## src/rtl/uart_brg_pkg.sv

```systemverilog
// Shared defaults and configuration type for the UART baud-rate generator.
package uart_pack;
   localparam int unsigned DIV_W   = 16;
   localparam int unsigned FRAC_W  = 4;
   localparam int unsigned OVS     = 16;
   localparam int unsigned DEF_DIV = 27;

   typedef struct packed {
      logic [DIV_W-1:0]  div_int;
      logic [FRAC_W-1:0] div_frac;
   } brg_cfg_t;
endpackage

```

## src/rtl/uart_brg_pre.sv

```systemverilog
// Fractional prescaler: spreads div_frac/2^FRAC_W extra clocks over ovs ticks
// by stretching a period by one clock whenever the fractional accumulator carries.
module uart_brg_pre #(
   parameter int unsigned DIV_W  = uart_pack::DIV_W,
   parameter int unsigned FRAC_W = uart_pack::FRAC_W
) (
   input  logic              clk,
   input  logic              rst,
   input  logic              en,
   input  logic              clr,
   input  logic [DIV_W-1:0]  div_int,
   input  logic [FRAC_W-1:0] div_frac,
   output logic              wrap,
   output logic              ovs_tick
);
   logic [DIV_W-1:0]  pre_cnt;
   logic [FRAC_W-1:0] frac_acc;
   logic [FRAC_W:0]   frac_sum;
   logic [DIV_W:0]    period;

   // Period is one bit wider than the divisor so div_int = 2^DIV_W-1 plus carry cannot overflow.
   always_comb begin
      frac_sum = {1'b0, frac_acc} + {1'b0, div_frac};
      period   = {1'b0, div_int} + {{DIV_W{1'b0}}, frac_sum[FRAC_W]};
      wrap     = en && ({1'b0, pre_cnt} == (period - (DIV_W+1)'(1)));
   end

   always_ff @(posedge clk) begin
      if (rst || clr) begin
         pre_cnt  <= '0;
         frac_acc <= '0;
         ovs_tick <= 1'b0;
      end else begin
         ovs_tick <= wrap;
         if (wrap) begin
            pre_cnt  <= '0;
            frac_acc <= frac_sum[FRAC_W-1:0];
         end else if (en) begin
            pre_cnt <= pre_cnt + DIV_W'(1);
         end
      end
   end
endmodule

```

## src/rtl/uart_brg.sv

```systemverilog
// UART baud-rate generator: oversample, bit-boundary and mid-bit ticks with
// glitch-free divisor changes staged until a bit boundary, restart or idle.
module uart_brg
   import uart_pack::*;
#(
   parameter int unsigned DIV_W   = uart_pack::DIV_W,
   parameter int unsigned FRAC_W  = uart_pack::FRAC_W,
   parameter int unsigned OVS     = uart_pack::OVS,
   parameter int unsigned DEF_DIV = uart_pack::DEF_DIV
) (
   input  logic              clk_i,
   input  logic              rst_i,
   input  logic              en_i,
   input  logic              start_i,
   input  logic [DIV_W-1:0]  div_int_i,
   input  logic [FRAC_W-1:0] div_frac_i,
   input  logic              div_load_i,
   output logic              ovs_tick_o,
   output logic              bit_tick_o,
   output logic              mid_tick_o,
   output logic              pend_o,
   output logic              cfg_err_o
);
   localparam int unsigned OVS_W = $clog2(OVS);
   localparam logic [OVS_W-1:0] OVS_LAST = OVS_W'(OVS - 1);
   localparam logic [OVS_W-1:0] MID_LAST = OVS_W'(OVS / 2 - 1);

   typedef struct packed {
      logic [DIV_W-1:0]  div_int;
      logic [FRAC_W-1:0] div_frac;
   } cfg_t;

   cfg_t             act_cfg, pend_cfg, new_cfg;
   logic             pend, bit_tick, mid_tick, cfg_err;
   logic [OVS_W-1:0] ovs_cnt;
   logic             wrap, bit_wrap, load_ok;

   assign new_cfg  = '{div_int: div_int_i, div_frac: div_frac_i};
   assign load_ok  = div_load_i && (div_int_i >= DIV_W'(2));
   assign bit_wrap = wrap && (ovs_cnt == OVS_LAST);

   uart_brg_pre #(.DIV_W(DIV_W), .FRAC_W(FRAC_W)) u_pre (
      .clk      (clk_i),
      .rst      (rst_i),
      .en       (en_i),
      .clr      (start_i),
      .div_int  (act_cfg.div_int),
      .div_frac (act_cfg.div_frac),
      .wrap     (wrap),
      .ovs_tick (ovs_tick_o)
   );

   always_ff @(posedge clk_i) begin
      if (rst_i) begin
         act_cfg  <= '{div_int: DIV_W'(DEF_DIV), div_frac: '0};
         pend_cfg <= '0;
         pend     <= 1'b0;
         ovs_cnt  <= '0;
         bit_tick <= 1'b0;
         mid_tick <= 1'b0;
         cfg_err  <= 1'b0;
      end else begin
         cfg_err <= div_load_i && !load_ok;
         if (start_i) begin
            ovs_cnt  <= '0;
            bit_tick <= 1'b0;
            mid_tick <= 1'b0;
            pend     <= 1'b0;
            if (load_ok)
               act_cfg <= new_cfg;
            else if (pend)
               act_cfg <= pend_cfg;
         end else begin
            bit_tick <= bit_wrap;
            mid_tick <= wrap && (ovs_cnt == MID_LAST);
            if (wrap)
               ovs_cnt <= bit_wrap ? '0 : ovs_cnt + OVS_W'(1);
            // Old pending value is applied first; a load on the same edge re-arms pending.
            if (pend && (bit_wrap || !en_i)) begin
               act_cfg <= pend_cfg;
               pend    <= 1'b0;
            end
            if (load_ok) begin
               pend_cfg <= new_cfg;
               pend     <= 1'b1;
            end
         end
      end
   end

   assign bit_tick_o = bit_tick;
   assign mid_tick_o = mid_tick;
   assign pend_o     = pend;
   assign cfg_err_o  = cfg_err;
endmodule

```

## config.mk

```make
export PLATFORM = asap7
export DESIGN_NAME = uart_brg
export DESIGN_NICKNAME = d
export VERILOG_FILES = /design/src/rtl/uart_brg_pkg.sv /design/src/rtl/uart_brg_pre.sv /design/src/rtl/uart_brg.sv
export SDC_FILE = /design/constraint.sdc
export NUM_CORES = 1
export LEC_CHECK = 0
export BUFFER_PORTS_ARGS = -buffer_cell BUFx2_ASAP7_75t_R
export CAP_MARGIN = 0
export CORE_ASPECT_RATIO = 1.2
export CORE_MARGIN = 1.2
export CORE_UTILIZATION = 50
export CORNER = TC
export CTS_BUF_LIST = BUFx4_ASAP7_75t_R
export CTS_CLUSTER_SIZE = 20
export DETAILED_ROUTE_END_ITERATION = 10
export GPL_TIMING_DRIVEN = 0
export PLACE_DENSITY = 0.7
export SYNTH_ARGS = -nofsm -noshare
export SYNTH_HDL_FRONTEND = slang
export SYNTH_SLANG_ARGS = --single-unit
export TNS_END_PERCENT = 30
```

## constraint.sdc

```tcl
# times in ps, capacitances in fF
create_clock -name clk_i -period 780 [get_ports clk_i]
set_clock_uncertainty 20 [all_clocks]
set_input_delay 234 -clock clk_i [delete_from_list [all_inputs] [get_ports clk_i]]
set_output_delay 234 -clock clk_i [all_outputs]
set_load 1 [all_outputs]
```

==> results of run 1 <==
==> state kept, by name, indices dropped and copies added, names as in the netlist, 4 cells and up <==
signal and flops:
act_cfg 20, pend_cfg 20, ovs_cnt 4, u_pre.pre_cnt 16
u_pre.frac_acc 4
==> routing by layer <==
layer | track usage [%] | up-vias | wire length [um]
M2 | 16.92 | 2228 | 425
M6 | 0 | 0 | 0
M3 | 15.75 | 170 | 557
M4 | 2.597 | 31 | 74
M1 | - | 1685 | -
M5 | 2.829 | 0 | 40
M7 | 0 | - | 0
==> per-stage QoR <==
| stage | util (%) | worst slack [ps] |
|---|---|---|
| floorplan | - | 220.0 |
| global placement | 55.75 | 175.6 |
| detailed placement | 55.75 | 174.7 |
| CTS | 57.05 | 240.5 |
| global route | 57.05 | 235.0 |
| finish | 57.05 | 238.4 |
==> layout make-up <==
type | count | area, um2 | share of cell area [%]
clock buffers | 10 | 1.021 | 1.568
plain buffers | 24 | 2.114 | 3.247
multi-input cells | 319 | 35.09 | 53.91
clock inverters | 6 | 0.4666 | 0.7167
repair buffers | 29 | 2.114 | 3.247
inverters | 38 | 1.662 | 2.553
well taps | 86 | 2.508 | 3.852
flip-flops and latches | 69 | 20.12 | 30.91
==> critical path: cells and delay by family <==
kind,cells,cell delay (ps)
XOR/XNOR,1,35
buffers and inverters,2,40
AND/OR/NAND/NOR,6,261
==> synthesized netlist by cell type, types with 4 or more instances <==
library cell,count
DFFHQNx1,69
NAND2x1,58
OA211x2,56
INVx1,38
OR3x1,22
AND3x1,18
XNOR2x2,18
BUFx2,17
AO21x2,16
OR4x1,13
AND2x2,12
AND3x2,12
OA21x2,12
XOR2x2,11
OAI21x1,10
AND4x1,7
AO21x1,7
OR5x1,7
AND5x1,6
OR2x2,5
AND2x4,4
AOI21x1,4
BUFx6f,4
==> worst min path at each step <==
stage / startpoint / cells past startpoint / slack, ps / end
finish: ovs_cnt[3]$_SDFFE_PP0P_ / 1 / 44 / mid_tick_o$_SDFF_PP0_
global route: ovs_cnt[3]$_SDFFE_PP0P_ / 1 / 45 / mid_tick_o$_SDFF_PP0_
CTS: ovs_cnt[3]$_SDFFE_PP0P_ / 1 / 44 / mid_tick_o$_SDFF_PP0_
detailed placement: ovs_cnt[3]$_SDFFE_PP0P_ / 1 / 43 / mid_tick_o$_SDFF_PP0_
global placement: ovs_cnt[3]$_SDFFE_PP0P_ / 1 / 44 / mid_tick_o$_SDFF_PP0_
floorplan: ovs_cnt[3]$_SDFFE_PP0P_ / 1 / 40 / mid_tick_o$_SDFF_PP0_
==> power by group through the flow <==
| stage | clock [mW] | sequential (mW) | combinational, mW |
|---|---|---|---|
| after global routing | 0.0697 | 0.114 | 0.0395 |
| after floorplan | 0 | 0.117 | 0.0308 |
| after global placement | 0 | 0.118 | 0.0372 |
| after CTS | 0.0665 | 0.114 | 0.0376 |
| after detailed placement | 0 | 0.118 | 0.0374 |
| final | 0.0654 | 0.114 | 0.0375 |
==> cell families after synthesis <==
family	Yosys count	share of synthesized area (%)
AOI/OAI and AO/OA	111	21.80
adders and majority gates	3	0.9145
xor gates and xnor gates	29	7.884
DFF	69	34.11
buffers and inverters	62	6.401
and+or+nand+nor	176	28.89
==> layout by cell type, fill, tap and decap left out, drive strengths merged, types with 7 or more instances in the layout <==
cell type  count
DFFHQN        69
BUF           63
NAND2         58
OA211         56
INV           44
AND3          31
AO21          23
OR3           22
XNOR2         18
AND2          16
OR4           14
OA21          12
XOR2          11
OAI21         10
AND4           9
OR5            7
==> summary.md, run 1 <==
| Metric | Value |
|---|---|
| Status | completed |
| DRT iter0 DRCs | 98 |
| Slowest cell delay on critical path | 64 ps |
| Clock Root Buffer | BUFx4 |
| DR WL/cell | 1.890 um |
| # fillers | 603 |
| Max Cap Viol | 0 |
| Hold buffer count at CTS | 0 |
| TritonCTS Buffers | 9 |
| Final setup vio count | 0 |
| Internal power | 0.1550 mW |
| Sequential power share | 52.5% |
| RSZ-0062 raised after global routing | false |
| Via count | between 4,000 and 5,000 |
| # rows | 43 |
| Fin crit period | 541.6 ps |
| Postcts setup bufs | 0 |
| Vias per cell | 7.081 |
| Synth area leaders | DFFHQNx1 34%, OA211x2 11%, NAND2x1 8.6% |
| Worst Setup SP | en_i |
| CP Max Fanout | 5 |
| Crit path to | u_pre.pre_cnt[14]$_SDFFE_PP0P_ |
| Synth area leader | DFFHQNx1 |
| RR Startpoint | act_cfg[0]$_SDFFE_PP0P_ |
| Final-report max-slew violation count | 0 |
| H-tree Lvls | 3 |
| First-pass GRT wire length | 1.809 mm |
| Pleak | 60.22 nW |
| Slew @ Worst Pin | ~67 ps |
| Ys Warns | 1 |
| Placed cells | 565 |
| Psw | 0.06150 mW |
| Vias in the first global route | 3,840 |
| Routability Congestion | 0.5530 |
| Reg clk slew, reported paths | about 22 ps |
| Crit-path cells | BUFx2 -> INVx1 -> OR5x1 -> OR5x1 -> OR3x1 -> OR2x2 -> OR3x1 -> XNOR2x2 -> AND2x4 |
| Buffers on Ports | 29 |
| Clock Sinks | 69 |
| Die H | 14.30 um |
| Max clock buf depth | 2 |
| Post-synthesis sequential area ratio | 34.11% |
| Slowest-stage cell, CP | OR5x1 |
| Switching Share | 28.41% |
| Pwr Density | ~3300 mW/mm2 |
| HP Class | flop to flop |
| Final hold vios | 0 |
| Yosys cell types | 38 |
| Reg2Reg Setup Slack | 267 ps |
| Design area | 65.10 um2 |
| #FFs+latches synth | slightly below 70 |
| Comb power frac | 17.3% |
| Initial Util | 51.70% |
| CP startpoint kind | primary input |
| Maximum clock rate | approximately 1800 MHz |
| Net Count, Synth | 477 |
| Largest net degree at the start of global routing | 13 |
| Top-area cell type share of the netlist area | 34.11% |
| Area after DPL | around 64 um2 |
| Average size of a mapped cell | 0.1311 um2 |
| Nets | 517 |
| Fin Setup TNS | 0 ps |
| Core area | around 110 um2 |
| CTS tree | done |
| Hold Worst Slack | 43.62 ps |
| Cells after Synth | 450 |
| Asr flop ratio synth | 0% |
| Ports | 30 |
| Area grow syn2layout | 10.36% |
| TritonRoute pass-1 iters | 2 |
| Fraction of layout cells with a size suffix above 1 | roughly 45% |
| Top_reg_cell synth | DFFHQNx1 |
| Arrival @ worst endpoint | 572 ps |
| Required time of the worst setup path | 811 ps |
| Total track usage | under 10% |
| Total power | 0.2165 mW |
| Routed Antenna Nets | 0 |
| DP HPWL | 860.2 um |
| Worst setup EP type | flop |
| VDD IR max | between 1500 and 2000 uV |
| Mapped Area | 58.99 um2 |
| Remaining global-route overflow | 0 |
| Die ar. | ~180 um2 |
| Die Span X | 12.32 um |
| Total Wirelength | 1.098 mm |
| Rel. slew slack | 79.16% |
| Crit share post-route | 69.43% |
| Clk Latency, worst-skew pair | 64 ps |
| Setup Crit Path Kind | primary input to flop |
| FF-to-FF path depth | 12 |
| Diode count | 0 |
| Post-Layout Cell Count | 581 |
| Drt drc | 0 |
| Post-CTS sizing | 0 |
| Worst reg2reg path endpoint | u_pre.frac_acc[0]$_SDFFE_PP0P_ |
| Clock share of power | a little under a third |
(Power assumes the default switching activity.)
==> run 2, diff against run 1 <==
Settings changed: PLACE_DENSITY 0.7 to 0.72.
Clock period 780 ps to 450 ps, I/O delays scaled along.
==> run 2 against run 1 <==
Compared with the run above: the flow now finishes with violations (negative setup slack); sequential share of layout area shrank 0.80 points; final area grew 2.6%; critical path depth grew 3; worst hold slack better by 0.37 ps; routed wire length increased by 2.2%; combinational power grew 79%.
==> summary.md, run 2 (synthesized netlist as in run 1, its figures left out) <==
| Metric | Value |
|---|---|
| Failing checks | negative setup slack |
| Initial Util | between 50% and 60% |
| Post-Layout Cell Count | 593 |
| DRT iter0 DRCs | 68 |
| Clk Latency, worst-skew pair | 64 ps |
| Buffers on Ports | 29 |
| HP Class | flop to flop |
| Slew @ Worst Pin | between 60 and 70 ps |
| FF-to-FF path depth | 12 |
| Setup Crit Path Kind | flop to flop |
| Most frequent cells in the layout | 69 x DFFHQNx1, 58 x NAND2x1, 56 x OA211x2 |
| Diode count | 0 |
| Clock Sinks | 69 |
| Area after DPL | 63.70 um2 |
| Vias per cell | ~7.1 |
| Reg2Reg Setup Slack | -27 ps |
| Hold Worst Slack | 43.99 ps |
| RSZ-0062 raised after global routing | true |
| Fin crit period | 476.9 ps |
| Core area | 114.1 um2 |
| Vias in the first global route | 3,979 |
| Rel. slew slack | 81.01% |
| M3 usage | 16.66% |
| Post-layout util | 58.56% |
| VDD IR max | 2683 uV |
| Die H | 14.30 um |
| # fillers | ~630 |
| Sequential power share | 51.7% |
| Ports | 30 |
| Final hold vios | 0 |
| DR WL/cell | 1.892 um |
| Die Span X | between 10 and 15 um |
| CTS tree | done |
| Clock Root Buffer | BUFx4 |
| Reg clk slew, reported paths | about 23 ps |
| Pwr Density | 5703 mW/mm2 |
| Routed Antenna Nets | 0 |
| Placed cells | 565 |
| Remaining global-route overflow | 0 |
| Setup WS post-layout | -26.90 ps |
| Area grow syn2layout | 13.27% |
| Switching Share | 27.63% |
| Final-report max-slew violation count | 0 |
| TritonCTS Buffers | 9 |
| Fraction of layout cells with a size suffix above 1 | 46.94% |
| Internal power | around 0.28 mW |
| Comb power frac | 17.7% |
| Status | finished with violations |
| Hold buffer count at CTS | 0 |
| Routability Congestion | 0.5681 |
| # rows | 43 |
| Crit share post-route | 106.0% |
| Nets | 529 |
| CP Max Fanout | 10 |
| DP HPWL | about 860 um |
| Worst setup EP type | flop |
| Die ar. | 176.1 um2 |
| Total track usage | between 7 and 8% |
| Final setup vio count | 41 |
| CP startpoint kind | flop |
| Drt drc | 0 |
| H-tree Lvls | 3 |
| Psw | between 0.1 and 0.15 mW |
| Maximum clock rate | 2097 MHz |
| Fin Setup TNS | -911.8 ps |
| Required time of the worst setup path | 489 ps |
| Commonest non-fill, non-tap cell in the layout | DFFHQNx1 |
| Max Cap Viol | 0 |
| Pleak | 64.12 nW |
| Clock share of power | 30.7% |
| Hold depth | 1 |
| Largest net degree at the start of global routing | 12 |
| First-pass GRT wire length | about 1.8 mm |
| Design area | 66.82 um2 |
| TritonRoute pass-1 iters | 4 |
| GR peak layer | M2 |
| Max clock buf depth | 2 |
| Grt M4 use | 2.620% |
| Regs by FF count | act_cfg (20), pend_cfg (20), u_pre.pre_cnt (16) |
| Total Wirelength | approximately 1.1 mm |
| M2 usage | 16.74% |
| Arrival @ worst endpoint | just over 500 ps |
| Via count | 4,219 |
[run 2: cell types whose count changed in the layout (fill, tap and decap cells not counted), sizes merged]
cell,previous run,this run
BUF,63,77
INV,44,42
[run 2: metal layers]
| metal | routed length (um) | up-vias | part of all wire (%) |
|---|---|---|---|
| M1 | - | 1708 | - |
| M4 | 65 | 27 | 5.8 |
| M5 | 21 | 3 | 1.9 |
| M6 | 1 | 0 | 0.089 |
| M3 | 598 | 182 | 53 |
| M2 | 435 | 2299 | 39 |
| M7 | 0 | - | 0 |
[run 2: final cells by class]
class	instances	area, um2	area share, %
clock buffers	12	1.225	1.833
multi-input cells	319	35.28	52.80
repair buffers	41	3.397	5.084
clock inverters	4	0.2916	0.4364
inverters	38	1.662	2.487
flip-flops and latches	69	20.12	30.11
well taps	86	2.508	3.753
plain buffers	24	2.333	3.491
[run 2: worst max-delay path: stages, from the launching register on]
cell,delay (ps)
DFFHQNx1,66
NOR2x1,24
FAx1,32
MAJx2,38
OA21x2,29
BUFx6f,22
AND4x1,38
XNOR2x2,39
OR4x1,45
OA31x2,35
BUFx6f,24
OA211x2,32
AO21x2,25
[run 2: worst paths after layout]
kind | from | endpoint
max | u_pre.frac_acc[0]$_SDFFE_PP0P_ | act_cfg[15]$_SDFFE_PP0P_
min | ovs_cnt[3]$_SDFFE_PP0P_ | mid_tick_o$_SDFF_PP0_
max reg2reg | u_pre.frac_acc[0]$_SDFFE_PP0P_ | act_cfg[15]$_SDFFE_PP0P_
min reg2reg | ovs_cnt[3]$_SDFFE_PP0P_ | mid_tick_o$_SDFF_PP0_
[run 2: per-stage QoR]
step | setup WS [ps] | total power [mW]
3_3_place_gp | -52.06 | 0.2689
3_5_place_dp | -56.82 | 0.2695
2_1_floorplan | -26.58 | 0.2571
4_1_cts | -23.17 | 0.3803
5_1_grt | -36.57 | 0.3912
6_report | -26.90 | 0.3811
[run 2: power groups by stage]
stage,clock [mW],sequential [mW],combinational (mW)
detailed placement,0,0.205,0.0649
floorplan,0,0.204,0.0535
finish,0.117,0.197,0.0673
global route,0.123,0.197,0.0704
global placement,0,0.204,0.0644
CTS,0.117,0.197,0.0660
[run 2: timing repair]
item	4_1_cts	5_1_grt
setup buffers	9	3
pin swaps	10	13
setup endpoints to repair	46	43
resized for setup	1	5
==> run 3, diff against run 2 <==
--- a/config.mk
+++ b/config.mk
@@ -7,3 +7,3 @@
 export LEC_CHECK = 0
-export BUFFER_PORTS_ARGS = -buffer_cell BUFx2_ASAP7_75t_R
+export BUFFER_PORTS_ARGS = -buffer_cell BUFx4_ASAP7_75t_R
 export CAP_MARGIN = 0
@@ -13,3 +13,2 @@
 export CORNER = TC
-export CTS_BUF_LIST = BUFx4_ASAP7_75t_R
 export CTS_CLUSTER_SIZE = 20
--- a/constraint.sdc
+++ b/constraint.sdc
@@ -5,2 +5,2 @@
 set_output_delay 135 -clock clk_i [all_outputs]
-set_load 1 [all_outputs]
+set_load 0.5 [all_outputs]
==> run 3 against run 2 <==
Compared with the run above: the run still ends with negative setup slack unresolved; sequential cell count is the same; first-iteration DRC count grew 54%; sequential share of layout area shrank 0.45 points; maximum frequency grew 2.8%; routed wire length grew 0.53%; sequential power is essentially flat; die area is the same; cell count grew 0.34%; via count is essentially flat; global-route usage grew 0.13 points; critical path depth is the same; setup slack gained 13 ps; largest power group unchanged; highest routed layer is now M5.
==> summary.md, run 3 (synthesized netlist as in run 1, its figures left out) <==
| Metric | Value |
|---|---|
| Die H | ~14 um |
| Pwr Density | 5911 mW/mm2 |
| Pleak | around 66 nW |
| Crit-path cells | NOR2x1 -> FAx1 -> MAJx2 -> BUFx6f -> OA21x2 -> AND3x1 -> XNOR2x2 -> OR3x1 -> OR4x2 -> BUFx6f -> OAI21x1 -> AND3x2 |
| CP Max Fanout | 8 |
| Via count | 4,222 |
| Setup WS post-layout | -13.99 ps |
| Total Wirelength | 1.128 mm |
| Max Cap Viol | 0 |
| Setup Crit Path Kind | flop to flop |
| Failing checks | negative setup slack |
| Drt drc | 0 |
| Top Family by Delay on Critical Path | simple AND/OR/NAND/NOR gates |
| VDD IR max | 2504 uV |
| Status | finished with violations |
| Hold depth | 1 |
| DR WL/cell | 1.896 um |
| Area grow syn2layout | 14.98% |
| Required time of the worst setup path | between 400 and 500 ps |
| Worst path depth | 12 |
| HP Class | flop to flop |
| M3 routed WL | 595 um |
| H-tree Lvls | 3 |
| Final hold vios | 0 |
| Vias in the first global route | 4,023 |
| Diode count | 0 |
| RSZ-0062 raised after global routing | true |
| Most frequent cells in the layout | 69 x DFFHQNx1, 58 x NAND2x1, 56 x OA211x2 |
| Pre-CTS WS | -57.44 ps |
| Buffers on Ports | 29 |
| # rows | between 40 and 50 |
| DRT iter0 DRCs | 105 |
| Post-layout util | between 50% and 60% |
| Commonest non-fill, non-tap cell in the layout | DFFHQNx1 |
| Reg clk slew, reported paths | 24 ps |
| Die Span X | 12.32 um |
| Rel. slew slack | 80.66% |
| Hold buffer count at CTS | 0 |
| Worst setup EP type | flop |
| Largest net degree at the start of global routing | 12 |
| Fin crit period | around 460 ps |
| Slowest-stage cell, CP | DFFHQNx1 |
| Clock Sinks | 69 |
| Design area | 67.83 um2 |
| Final-report max-slew violation count | 0 |
| Clock Root Buffer | BUFx4 |
| Arrival @ worst endpoint | 496 ps |
| Vias per cell | 7.096 |
| Critical Path Most Common Cell | BUFx6f |
| Routability Congestion | roughly 0.56 |
| Fraction of layout cells with a size suffix above 1 | 46.76% |
| Top sig layer | M5 |
| Core area | 114.1 um2 |
| First-pass GRT wire length | 1.866 mm |
| # fillers | ~600 |
| Routed Antenna Nets | 0 |
| Slowest cell delay on critical path | 60 ps |
| CTS tree | done |
| CP startpoint kind | flop |
| Clk Latency, worst-skew pair | 64 ps |
| Total track usage | 8.017% |
| Wire length on M2 | 429 um |
| TritonRoute pass-1 iters | 3 |
| DP HPWL | 871.3 um |
| Remaining global-route overflow | 0 |
| Nets | about 530 |
| Slew @ Worst Pin | 61.89 ps |
| Post-Layout Cell Count | approximately 600 |
| Regs by FF count | act_cfg (20), pend_cfg (20), u_pre.pre_cnt (16) |
| Placed cells | 565 |
| TritonCTS Buffers | 9 |
| CP bufs+invs | 2 |
| Maximum clock rate | 2155 MHz |
| Max clock buf depth | 2 |
| Crit share post-route | 103.1% |
| Ports | 30 |
| Area after DPL | between 60 and 70 um2 |
| Die ar. | 176.1 um2 |
| Final setup vio count | 41 |
| Initial Util | 51.70% |
| M4 WL | 71 um |
| FF-to-FF path depth | 12 |
-- run 3: worst paths after layout --
kind                           startpoint                              to  slack, ps
setup / recovery  act_cfg[0]$_SDFFE_PP0P_  u_pre.frac_acc[0]$_SDFFE_PP0P_        -14
hold / removal    ovs_cnt[3]$_SDFFE_PP0P_           mid_tick_o$_SDFF_PP0_         43
setup reg to reg  act_cfg[0]$_SDFFE_PP0P_  u_pre.frac_acc[0]$_SDFFE_PP0P_        -14
hold reg to reg   ovs_cnt[3]$_SDFFE_PP0P_           mid_tick_o$_SDFF_PP0_         43
-- run 3: final cells by class --
type                            instances  area [um2]  share of cell area, %
Multi-Input combinational cell        319       35.09                  51.74
Clock buffer                           15       1.750                  2.580
Sequential cell                        69       20.12                  29.66
Buffer                                 24       2.245                  3.310
Inverter                               38       1.662                  2.451
Clock inverter                          1      0.1021                 0.1505
Tap cell                               86       2.508                  3.697
Timing Repair Buffer                   43       4.345                  6.406
-- run 3: routing by layer --
layer | vias up | track usage [%]
M1 | 1712 | -
M2 | 2304 | 16.71
M3 | 176 | 17.03
M4 | 30 | 2.597
M5 | 0 | 2.399
M6 | 0 | 0
M7 | - | 0
-- run 3: power breakdown --
part           internal, mW  total [mW]  switching (mW)
registers             0.190       0.197         0.00722
clock network        0.0700       0.135          0.0648
logic                0.0374      0.0693          0.0319
total                 0.297       0.401           0.104
-- run 3: timing repair --
action	4_1_cts	5_1_grt
endpoints found under the setup margin	47	42
pin swaps	9	1
cloned	2	0
setup buffers	10	2
resized for setup	4	1
-- run 3: metrics by stage --
| step | hold slack [ps] | power, mW | setup TNS [ps] |
|---|---|---|---|
| finish | 42.96 | 0.4009 | -342.2 |
| floorplan | 40.23 | 0.2571 | -454.8 |
| global route | 45.65 | 0.4117 | -806.9 |
| detailed placement | 43.21 | 0.2716 | -1770 |
| CTS | 43.52 | 0.4022 | -385.2 |
| global placement | 43.35 | 0.2710 | -1577 |
